===== src/rtl/ula_op_sequencer.sv =====
// Front-end sequencer for the ULA operation decoder: queues 3-bit op codes and
// plays each one onto SEL/EN for HOLD cycles, followed by one idle/DONE cycle.
module ula_op_sequencer #(
  parameter int DEPTH = 4,
  parameter int HOLD  = 2
) (
  input  logic                   clk_i,
  input  logic                   rst_n_i,
  input  logic [2:0]             op_in_i,
  input  logic                   op_valid_i,
  output logic                   op_ready_o,
  output logic [2:0]             sel_o,
  output logic                   en_o,
  output logic                   done_o,
  output logic                   busy_o,
  output logic [$clog2(DEPTH):0] count_o
);

  localparam int AW = $clog2(DEPTH);

  localparam logic [1:0] ST_IDLE  = 2'd0;
  localparam logic [1:0] ST_ISSUE = 2'd1;
  localparam logic [1:0] ST_GAP   = 2'd2;

  localparam logic [AW:0] FULL      = (AW + 1)'(DEPTH);
  localparam logic [3:0]  HOLD_INIT = 4'(HOLD - 1);

  logic [2:0]    mem_q [DEPTH];
  logic [AW-1:0] wr_ptr_q, wr_ptr_d;
  logic [AW-1:0] rd_ptr_q, rd_ptr_d;
  logic [AW:0]   count_q, count_d;
  logic [1:0]    state_q, state_d;
  logic [3:0]    hold_q, hold_d;
  logic [2:0]    sel_q, sel_d;
  logic          en_q, en_d;
  logic          done_q, done_d;
  logic          push, pop;

  // Ready comes from the registered count only, so a pop never frees a slot
  // for a push on the same edge.
  assign op_ready_o = (count_q != FULL);
  assign push       = op_valid_i && op_ready_o;
  assign pop        = ((state_q == ST_IDLE) || (state_q == ST_GAP)) && (count_q != '0);

  always_comb begin
    state_d = state_q;
    hold_d  = hold_q;
    sel_d   = sel_q;
    en_d    = en_q;
    done_d  = 1'b0;
    case (state_q)
      ST_IDLE, ST_GAP: begin
        sel_d = 3'b000;
        en_d  = 1'b0;
        if (pop) begin
          state_d = ST_ISSUE;
          hold_d  = HOLD_INIT;
          sel_d   = mem_q[rd_ptr_q];
          en_d    = 1'b1;
        end else begin
          state_d = ST_IDLE;
        end
      end
      ST_ISSUE: begin
        if (hold_q == 4'd0) begin
          state_d = ST_GAP;
          sel_d   = 3'b000;
          en_d    = 1'b0;
          done_d  = 1'b1;
        end else begin
          hold_d = hold_q - 4'd1;
        end
      end
      default: begin
        state_d = ST_IDLE;
        sel_d   = 3'b000;
        en_d    = 1'b0;
      end
    endcase
  end

  always_comb begin
    wr_ptr_d = push ? wr_ptr_q + AW'(1) : wr_ptr_q;
    rd_ptr_d = pop  ? rd_ptr_q + AW'(1) : rd_ptr_q;
    case ({push, pop})
      2'b10:   count_d = count_q + (AW + 1)'(1);
      2'b01:   count_d = count_q - (AW + 1)'(1);
      default: count_d = count_q;
    endcase
  end

  always_ff @(posedge clk_i) begin
    if (!rst_n_i) begin
      wr_ptr_q <= '0;
      rd_ptr_q <= '0;
      count_q  <= '0;
      state_q  <= ST_IDLE;
      hold_q   <= '0;
      sel_q    <= 3'b000;
      en_q     <= 1'b0;
      done_q   <= 1'b0;
    end else begin
      wr_ptr_q <= wr_ptr_d;
      rd_ptr_q <= rd_ptr_d;
      count_q  <= count_d;
      state_q  <= state_d;
      hold_q   <= hold_d;
      sel_q    <= sel_d;
      en_q     <= en_d;
      done_q   <= done_d;
    end
  end

  always_ff @(posedge clk_i) begin
    if (rst_n_i && push) begin
      mem_q[wr_ptr_q] <= op_in_i;
    end
  end

  assign sel_o   = sel_q;
  assign en_o    = en_q;
  assign done_o  = done_q;
  assign count_o = count_q;
  assign busy_o  = (state_q != ST_IDLE) || (count_q != '0);

endmodule

===== config.mk =====
export PLATFORM = asap7
export DESIGN_NAME = ula_op_sequencer
export DESIGN_NICKNAME = d
export VERILOG_FILES = /design/src/rtl/ula_op_sequencer.sv
export SDC_FILE = /design/constraint.sdc
export NUM_CORES = 1
export LEC_CHECK = 0
export ABC_AREA = 1
export BUFFER_PORTS_ARGS = -buffer_cell BUFx2_ASAP7_75t_R
export CORE_MARGIN = 2
export CORE_UTILIZATION = 25
export CORNER = TC
export DETAILED_ROUTE_END_ITERATION = 10
export GPL_ROUTABILITY_DRIVEN = 1
export PLACE_DENSITY = 0.39
export SETUP_SLACK_MARGIN = 20.0
export SLEW_MARGIN = 10
export SYNTH_ARGS = -nofsm -noshare
export SYNTH_HDL_FRONTEND = slang
export SYNTH_SLANG_ARGS = --single-unit

===== constraint.sdc =====
# times in ps, capacitances in fF
create_clock -name clk_i -period 320 [get_ports clk_i]
set_input_delay 64 -clock clk_i [delete_from_list [all_inputs] [get_ports clk_i]]
set_output_delay 64 -clock clk_i [all_outputs]
set_load 0.5 [all_outputs]

---- Word-level counts from Yosys, hierarchy flattened ----
Memory sizes are Yosys's and may differ from the RTL's. A register that Yosys moved wholly into a read port is not among the register bits.
Index checks and enable logic that the tools add are counted.
word-level totals
  bits in registers ....................... 18
  bits in latches ......................... 0
  RAM bits ................................ 12
  bits in read-only memories .............. 0
  input port bits ......................... 6
  output and inout bits ................... 10
  logic and storage cells ................. 54
  memories kept ........................... 1
operators by class
  add/subtract/negate cells ............... 5
  multiply operators ...................... 0
  div/mod/pow operators ................... 0
  order comparisons ....................... 0
  equal/unequal tests ..................... 8
  shift-type cells ........................ 0
  muxes and demuxes ....................... 18
  bitwise logic cells ..................... 0
  reductions and logical operators ........ 14
memory list
  memory  words  bits a word  rd ports  clocked after Yosys merged registers in  write ports  line  text
  mem_q   4      3            1         1                                        1            28    logic [2:0] mem_q [DEPTH];
operators by type and width
  kind                   count
  $pmux W3 S2            2
  $mux W4                2
  $pmux W4 S2            1
  $mux W1                6
  $mux W2                3
  $mux W3                2
  $ne A2 B2 Y1 const B   3
  $reduce_bool A2 Y1     3
  $add A2 B1 Y2 const B  2
  $eq A2 B1 Y1 const B   2
  $eq A2 B2 Y1 const B   2
  $logic_not A4 Y1       1
  $pmux W2 S2            1
  $sub A4 B1 Y4 const B  1
  $add A3 B1 Y3 const B  1
  $logic_and A1 B1 Y1    3
  $ne A3 B3 Y1 const B   1
  $reduce_and A3 Y1      1
  $reduce_bool A3 Y1     1
  $sub A3 B1 Y3 const B  1
  $logic_not A2 Y1       1
  $logic_or A1 B1 Y1     2
  $pmux W1 S2            1
  $reduce_and A2 Y1      1
  $reduce_or A2 Y1       1

---- Longest topological paths before layout ----
Gate-level depths: netlist of the first run.
  depth in word-level cells ............... 5
  depth in mapped cells ................... 7
  depth with buffers taken out ............ 7

---- Least setup slack after synthesis of the first run ----
OpenSTA, ideal clock, no wires.
  path type ............................... reg2reg
  start point ............................. register count_q[0] (netlist: count_o[0])
  end point ............................... register count_q[1] (netlist: count_o[1])
  setup time .............................. 20.3 ps
  data arrival time ....................... 215.7 ps
  required time ........................... 299.7 ps
  path slack .............................. 84.0 ps
  stages on the path, launching flop included .. 8
  path buffers ............................ 1
  cells stage by stage .................... DFFHQNx1 NAND2x2 OAI21x1 INVx4 BUFx12f AOI21x1 AOI21x1 NOR2x2
on the way
  cells in the longest elaborated chain, start to end .. 4
  elaborated cells between the ends (all ways) .. 10
  those cells by class .................... add/sub: 2; eq/ne: 3; mux: 1; reduce/logical: 4
ends and longest elaborated chain
  item                                                       line    text
  start, declared                                            31      logic [AW:0] count_q, count_d;
  start signal, assigned                                     105     count_q <= count_d;
  $ne A3 B3 Y1 / $reduce_bool A3 Y1 (equally long branches)  41, 43
  $logic_and A1 B1 Y1, on equally long branches              42, 43
  $eq A2 B1 Y1 / $eq A2 B2 Y1 (equally long branches)        85      case ({push, pop})
  $pmux W3 S2 / $reduce_bool A2 Y1 (equally long branches)   n/a
Parallel ways exist; a longest one is shown, timed or not.
A chain may end at the register's enable or synchronous reset.

---- Final worst setup path of the first run ----
  start point ............................. register count_q[0] (netlist: count_o[0])
  end point ............................... output port busy_o
on the way
  cells in the longest elaborated chain, start to end .. 2
ends and longest elaborated chain
  item                line  text
  $reduce_bool A3 Y1  124   assign busy_o = (state_q != ST_IDLE) || (count_q != '0);
  $logic_or A1 B1 Y1  124
  end, declared       15    output logic busy_o,
No other way between the ends.

==> results of run 1 <==
## worst min-delay path by stage
| stage | from | to | slack, ps |
|---|---|---|---|
| 4_1_cts | op_in_i[1] | mem_q[2][1]$_DFFE_PP_ | 40 |
| 3_3_place_gp | mem_q[1][0]$_DFFE_PP_ | mem_q[1][0]$_DFFE_PP_ | 55 |
| 3_5_place_dp | mem_q[3][0]$_DFFE_PP_ | mem_q[3][0]$_DFFE_PP_ | 54 |
| 2_1_floorplan | mem_q[3][0]$_DFFE_PP_ | mem_q[3][0]$_DFFE_PP_ | 49 |
| 6_report | op_in_i[1] | mem_q[2][1]$_DFFE_PP_ | 41 |
| 5_1_grt | op_in_i[2] | mem_q[2][2]$_DFFE_PP_ | 39 |
## critical path, stage by stage (launching register included)
cell	delay, ps
DFFHQNx1	75
NAND2x2	23
OR4x1	37
BUFx2	20
## final cells by class
| cell class | instances | area (um2) |
|---|---|---|
| inverters | 32 | 1.57 |
| flip-flops and latches | 31 | 9.04 |
| fillers | 431 | 64.3 |
| repair buffers | 18 | 1.36 |
| clock buffers | 8 | 0.671 |
| multi-input cells | 112 | 12.4 |
| well taps | 70 | 2.04 |
## flip-flops by register name (all words and copies together), names as in the netlist, named ones only
signal / flops
state_q: 1
count_o: 3
rd_ptr_q: 2
wr_ptr_q: 2
sel_o: 3
hold_q: 4
mem_q: 12
done_o: 1
en_o: 1
## kinds of logic after synthesis
logic type,after synthesis,synth area share
AOI/OAI and AO/OA,59,0.279
DFF,31,0.381
buffers and inverters,38,0.0977
xor gates and xnor gates,3,0.0203
and+or+nand+nor,50,0.222
## power by group
group	internal [mW]	switching, mW	total, mW
Clock	0.0302	0.0392	0.0694
Sequential	0.178	0.0362	0.214
Combinational	0.0949	0.154	0.249
Total	0.303	0.230	0.533
## cell usage in the layout, fill, tap and decap left out, drive strengths merged
master / instances
OA21: 4
BUF: 26
AND5: 2
DFFHQN: 31
AND3: 3
OAI21: 29
AND2: 1
OR3: 1
AO21: 8
XOR2: 2
NOR2: 15
NAND2: 19
AOI21: 17
XNOR2: 1
INV: 32
OR4: 7
OAI22: 1
NOR3: 2
## synthesized netlist by cell type
master and count:
BUFx12f 1, OAI22x1 1, NOR3x1 2, NOR2x2 4, AND3x1 3, OR4x1 7, OR3x1 1, OA21x2 4
AOI21x1 17, XOR2x2 2, AND2x2 1, AO21x1 8, INVx1 27, NOR2x1 11, INVx3 1, NAND2x2 6
BUFx2 1, DFFHQNx1 31, OAI21x1 29, XNOR2x2 1, INVx4 3, INVx2 1, AND5x1 2, BUFx3 3
NAND2x1 13, BUFx6f 1
## stage by stage
step	power (mW)	cells	worst slack (ps)	hold WS, ps
2_1_floorplan	0.448	181	84.0	49.3
3_3_place_gp	0.469	263	61.3	55.4
3_5_place_dp	0.472	263	59.6	54.3
4_1_cts	0.539	271	46.4	40.3
5_1_grt	0.557	271	39.2	39.5
6_report	0.533	271	49.7	41.0
## metal layers
layer  track usage  vias up
M1               -      628
M2          0.0630      752
M3          0.0572       37
M4          0.0136       15
M5         0.00780        0
M6               0        0
M7               0        -
==> results.tsv, run 1 <==
metric	value	unit
cts_setup_buffers	0	
rrSetupSlack	60	ps
cts_buffers	5	
arrival	206	ps
synthTopCellsByArea	DFFHQNx1 (38%), OAI21x1 (14%), AOI21x1 (8.4%), INVx1 (5.0%), NAND2x1 (4.8%)	
first_iter_violations	30	
final_nets	206	
grt_pass1_vias	1441	
grt_max_degree	12	
setup_tns	0	ps
synth_area_per_cell	0.131	um2
clk_latency	50	ps
synth_area	23.7	um2
rsz0062_at_grt	no	
required	256	ps
cts.repair.resized	0	
drive_gt1_frac	0.244	
fmax	3700	MHz
relSlewSlack	0.712	
yosysTopAreaCell	DFFHQNx1	
clk_path_buf_depth	2	
wl_per_cell	1.55	um
ctsHtreeMaxLevel	2	
r2r_cells	6	
vias	1432	
crit_path_end_kind	output port	
ant_nets	0	
dr_wl_m3	201	um
portBuffers	15	
highest_layer	M5	
cts_root_buffer	BUFx2	
gr-usage-all-layers	0.0291	
cts_tree	done	
wl	419	um
crit_path_start	count_o[0]$_SDFFE_PN0P_	
ys_warn_count	1	
cts_sinks	31	
placementRows	35	
pin_count	16	
cp_max_fo	6	
reg2reg_from	count_o[0]$_SDFFE_PN0P_	
area_delta_synth_final	14.0	%
min_period_over_period	0.845	
initial_utilization	0.260	
syn_inst	181	
grt_overflow	0	
rr_endpoint	mem_q[3][2]$_DFFE_PP_	
period_needed	270	ps
wl_m2	183	um
final_util	0.296	
design_area	27.0	um2
cellPowerDensity	19700	nW/um2
finalHoldViolCount	0	
hp-class	input pin to flop	
path_clk_slew	30	ps
grt_pass1_wl	711	um
diodes	0	
run_status	complete, no violations	
clock_skew	4.12	ps
fp.dieArea	189	um2
cap_violations	0	
globalplace.congestion	0.550	
wl_m4	24	um
tightestPinTransition	92.3	ps
dr.pass1.iters	2	
dp.final_hpwl	349	um
whs_path_depth	3	
leakage	20.5	nW
start_kind	flop	
synth_top_area_share	0.381	
hold_buffers	0	
endpoint	busy_o	
slew_violations	0	
synth_seq_cells	31	
dpl-instance-area	26.4	um2
drcViolationCount	0	
die_height	13.7	um
synth_cell_types	26	
peakVddDrop	0.00340	V
synth_fp_nets	187	
die_x	13.7	um
setup_viol	0	
path_class	flop to output port	
core-area	91.3	um2
ys_seq_area_frac	0.381	
vias_per_cell	5.28	
No activity file was read; power rests on OpenSTA's default activity.
==> run 2: changes to the inputs <==
==> constraint.sdc (replaced) <==
# times in ps, capacitances in fF
create_clock -name clk_i -period 250 [get_ports clk_i]
set_input_delay 50 -clock clk_i [delete_from_list [all_inputs] [get_ports clk_i]]
set_output_delay 50 -clock clk_i [all_outputs]
set_load 0.5 [all_outputs]
==> results.tsv, run 2 (synthesis results as in run 1) <==
metric	value	unit	change
core-area	91.3	um2	unchanged
initial_utilization	0.260		unchanged
die_x	13.7	um	unchanged
run_status	finished, violations left		
grt_pass1_vias	1513		+5.0%
grt_overflow	0		unchanged
globalplace.congestion	0.564		+2.7%
clock_skew	4.68	ps	+0.559 ps
placementRows	35		unchanged
whs_path_depth	3		unchanged
first_iter_violations	28		-6.7%
cts_tree	done		
wl_per_cell	1.50	um	-3.2%
finalHoldViolCount	0		unchanged
diodes	0		unchanged
dr.pass1.iters	3		+1
timing.final.ws_setup	-0.725	ps	-50.4 ps
clk_path_buf_depth	2		unchanged
reg.largest.list	mem_q (12), hold_q (4)		
setup_viol	1		+1
ctsHtreeMaxLevel	2		unchanged
grt_pass1_wl	731	um	+2.8%
period_needed	251	ps	
violations	negative setup slack		
path_clk_slew	28	ps	-2 ps
cellPowerDensity	25800	nW/um2	+31%
slew_violations	0		unchanged
r2r_cells	7		+1
cap_violations	0		unchanged
hold_buffers	0		unchanged
dp.final_hpwl	352	um	+0.75%
arrival	201	ps	-6 ps
cp_max_fo	2		-4
required	200	ps	-56 ps
path_class	flop to output port		
cts_root_buffer	BUFx2		
drive_gt1_frac	0.335		+0.0910
final_nets	229		+11%
largest_reg_flops	12		unchanged
timing.hold.ws	21.1	ps	-19.9 ps
regMostFlops	mem_q		
pin_count	16		unchanged
fp.dieArea	189	um2	unchanged
rsz0062_at_grt	yes		
leakage	24.3	nW	+19%
ant_nets	0		unchanged
vias_per_cell	5.37		+1.6%
clk_latency	51	ps	about the same
gr-usage-all-layers	0.0296		+0.000463
layout_commonest_cell	DFFHQNx1		
cts_buffers	5		unchanged
relSlewSlack	0.740		+0.0285
hp-class	input pin to flop		
crit_path_end_kind	output port		
start_kind	flop		
drcViolationCount	0		unchanged
portBuffers	15		unchanged
area_delta_synth_final	23.5	%	
cts_sinks	31		unchanged
die_height	13.7	um	unchanged
tightestPinTransition	83.1	ps	-9.11 ps
min_period_over_period	1.00		
wl	440	um	+5.0%
final_util	0.321		+0.0246
fmax	3990	MHz	
peakVddDrop	0.00550	V	+62%
grt_max_degree	10		-2
final_cell_mix	DFFHQNx1 (31), OAI21x1 (29), BUFx3 (26), INVx1 (25), BUFx2 (20)		
vias	1578		+10%
## run 2: power breakdown
part / total, mW / switching, mW / internal, mW
logic: 0.393 / 0.219 / 0.174
registers: 0.267 / 0.0396 / 0.227
clock network: 0.0958 / 0.0510 / 0.0448
## run 2: path summary, 6_finish.rpt
check / start / to / slack [ps]
worst max-delay path: count_o[2]$_SDFFE_PN0P_ / busy_o / -0.7
worst min-delay path: rst_n_i / count_o[0]$_SDFFE_PN0P_ / 21
worst max register to register: count_o[0]$_SDFFE_PN0P_ / mem_q[3][2]$_DFFE_PP_ / 11
worst min register to register: mem_q[3][0]$_DFFE_PP_ / mem_q[3][0]$_DFFE_PP_ / 54
## run 2: worst max-delay path, stage by stage (launching register included)
cell and delay, ps:
DFFHQNx1 68, INVx4 12, BUFx6f 18, OR4x1 35
BUFx3 19
## run 2: metal layers
metal  up-vias  GRT usage  share of wire  wire length, um
M1         674          -              -                -
M2         845     0.0651           0.43              187
M3          46     0.0552           0.48              213
M4          13     0.0157          0.068               30
M5           0    0.00864          0.018                8
M6           0          0              0                0
M7           -          0              0                0
## run 2: area by class of cell
cell class | count | area (um2)
Clock buffer | 8 | 0.714
Fill cell | 436 | 62.1
Inverter | 32 | 1.60
Multi-Input combinational cell | 112 | 12.4
Sequential cell | 31 | 9.04
Tap cell | 70 | 2.04
Timing Repair Buffer | 41 | 3.51
## run 2: per-stage QoR
stage	std cells	setup WS, ps	cell area, um2	total power, mW	TNS [ps]
2_1_floorplan	181	14.0	23.7	0.574	0
3_3_place_gp	271	17.7	27.1	0.622	0
3_5_place_dp	271	13.9	27.1	0.625	0
4_1_cts	284	-1.70	28.3	0.729	-1.70
5_1_grt	294	-9.40	29.3	0.787	-16.0
6_report	294	-0.725	29.3	0.756	-0.725
## run 2: what timing repair did
item | 4_1_cts | 5_1_grt
setup buffers | 5 | 10
gates cloned | 0 | 0
setup endpoints to repair | 21 | 22
pin swaps | 2 | 13
resized for setup | 5 | 4
==> run 3: changes to the inputs <==
--- a/config.mk
+++ b/config.mk
@@ -8,12 +8,12 @@
 export ABC_AREA = 1
 export BUFFER_PORTS_ARGS = -buffer_cell BUFx2_ASAP7_75t_R
 export CORE_MARGIN = 2
-export CORE_UTILIZATION = 25
+export CORE_UTILIZATION = 43
 export CORNER = TC
 export DETAILED_ROUTE_END_ITERATION = 10
 export GPL_ROUTABILITY_DRIVEN = 1
-export PLACE_DENSITY = 0.39
-export SETUP_SLACK_MARGIN = 20.0
+export PLACE_DENSITY = 0.6
+export SETUP_SLACK_MARGIN = 15.0
 export SLEW_MARGIN = 10
 export SYNTH_ARGS = -nofsm -noshare
 export SYNTH_HDL_FRONTEND = slang
==> results.tsv, run 3 (synthesis results as in run 1) <==
metric	value	unit	change
run_status	finished, violations left		
violations	negative setup slack		
grt_pass1_vias	1500		-0.86%
rsz0062_at_grt	yes		
clk_path_buf_depth	2		unchanged
largest_reg_flops	12		unchanged
p_total	0.791	mW	+4.7%
cts_buffers	5		unchanged
area_delta_synth_final	21.2	%	
wl_m2	164	um	-12%
min_period_over_period	1.01		+0.00213
timing.hold.ws	26.1	ps	+4.95 ps
dp_cells	250		-7.7%
wl_per_cell	1.47	um	-1.6%
path_class	flop to output port		
portBuffers	15		unchanged
fin_cells	275		-6.5%
cts_root_buffer	BUFx2		
cts_tree	done		
rr_endpoint	mem_q[3][1]$_DFFE_PP_		
arrival	201	ps	about the same
globalplace.congestion	0.523		-7.3%
leakage	23.8	nW	-1.8%
fp.dieArea	131	um2	-31%
cp_max_fo	4		+2
timing.final.ws_setup	-1.26	ps	-0.533 ps
wl	405	um	-8.0%
crit_path_end_kind	output port		
layout_commonest_cell	DFFHQNx1		
cap_violations	0		unchanged
gr-usage-all-layers	0.0386		+0.00901
core-area	51.6	um2	-44%
path_clk_slew	30	ps	+2 ps
period_needed	251	ps	+0.533 ps
vias	1629		+3.2%
placementRows	26		-26%
dpl-instance-area	26.3	um2	-2.9%
dr.pass1.iters	2		-1
slew_violations	0		unchanged
reg.largest.list	mem_q (12), hold_q (4)		
finalHoldViolCount	0		unchanged
pin_count	16		unchanged
ant_nets	0		unchanged
ctsHtreeMaxLevel	2		unchanged
pre_cts_slack	15.5	ps	+1.62 ps
initial_utilization	0.460		+0.200
drcViolationCount	0		unchanged
crit_path_start	count_o[1]$_SDFFE_PN0P_		
setup_tns	-1.54	ps	-0.815 ps
clk_latency	51	ps	about the same
drive_gt1_frac	0.318		-0.0164
required	200	ps	about the same
grt_overflow	0		unchanged
peakVddDrop	0.00616	V	+12%
final_nets	228		-0.44%
relSlewSlack	0.749		+0.00869
dr_wl_m3	202	um	-5.2%
rrSetupSlack	-0.3	ps	-12 ps
dp.final_hpwl	313	um	-11%
r2r_cells	8		+1
grt_pass1_wl	677	um	-7.4%
grt_max_degree	12		+2
hp-class	input pin to flop		
die_x	11.4	um	-17%
wl_m4	25	um	-17%
endpoint	busy_o		
tightestPinTransition	80.4	ps	-2.78 ps
start_kind	flop		
fmax	3980	MHz	-0.21%
final_cell_mix	DFFHQNx1 (31), OAI21x1 (29), INVx1 (27), BUFx3 (23), BUFx2 (20)		
clock_skew	4.69	ps	+0.0140 ps
cellPowerDensity	27500	nW/um2	+6.7%
nFillCells	269		-38%
die_height	11.4	um	-17%
setup_viol	2		+1
final_util	0.558		+0.237
vias_per_cell	5.92		+10%
reg2reg_from	count_o[1]$_SDFFE_PN0P_		
regMostFlops	mem_q		
cts_sinks	31		unchanged
first_iter_violations	21		-25%
diodes	0		unchanged
design_area	28.8	um2	-1.8%
[run 3: critical path: stages (launching register included)]
cell and delay (ps):
DFFHQNx1 66, NAND2x2 14, BUFx6f 20, OR4x1 32, BUFx3 19
[run 3: timing repair]
action	in CTS	in global routing
gates resized for setup	4	3
endpoints found under the setup margin	3	21
pin swaps	2	15
hold buffers	0	0
setup buffers	8	9
[run 3: power by group]
| part | total (mW) | switching, mW | internal (mW) |
|---|---|---|---|
| Combinational | 0.430 | 0.225 | 0.205 |
| Sequential | 0.266 | 0.0387 | 0.227 |
| Clock | 0.0949 | 0.0501 | 0.0448 |
[run 3: final cells by class]
cell class | instances | area [um2] | share of cell area
inverter | 32 | 1.57 | 0.0548
sequential | 31 | 9.04 | 0.314
clock buffer | 8 | 0.714 | 0.0248
timing repair buffer | 40 | 3.54 | 0.123
multi-input combinational | 112 | 12.4 | 0.430
tap | 52 | 1.52 | 0.0527
[run 3: worst min path at each step]
stage / startpoint / endpoint / slack, ps / depth (start not counted)
2_1_floorplan: mem_q[3][0]$_DFFE_PP_ / mem_q[3][0]$_DFFE_PP_ / 49 / 1
3_3_place_gp: mem_q[3][1]$_DFFE_PP_ / mem_q[3][1]$_DFFE_PP_ / 53 / 1
3_5_place_dp: mem_q[3][0]$_DFFE_PP_ / mem_q[3][0]$_DFFE_PP_ / 52 / 1
4_1_cts: op_in_i[1] / mem_q[0][1]$_DFFE_PP_ / 25 / 3
5_1_grt: op_in_i[1] / mem_q[0][1]$_DFFE_PP_ / 25 / 3
6_report: op_in_i[2] / mem_q[2][2]$_DFFE_PP_ / 26 / 3
[run 3: metal layers]
| metal | share of wire | vias to the layer above | GRT usage |
|---|---|---|---|
| M4 | 0.062 | 17 | 0.0164 |
| M2 | 0.40 | 861 | 0.0823 |
| M1 | - | 672 | - |
| M5 | 0.032 | 0 | 0.0129 |
| M3 | 0.50 | 79 | 0.0759 |
| M7 | 0 | - | 0 |
| M6 | 0 | 0 | 0 |
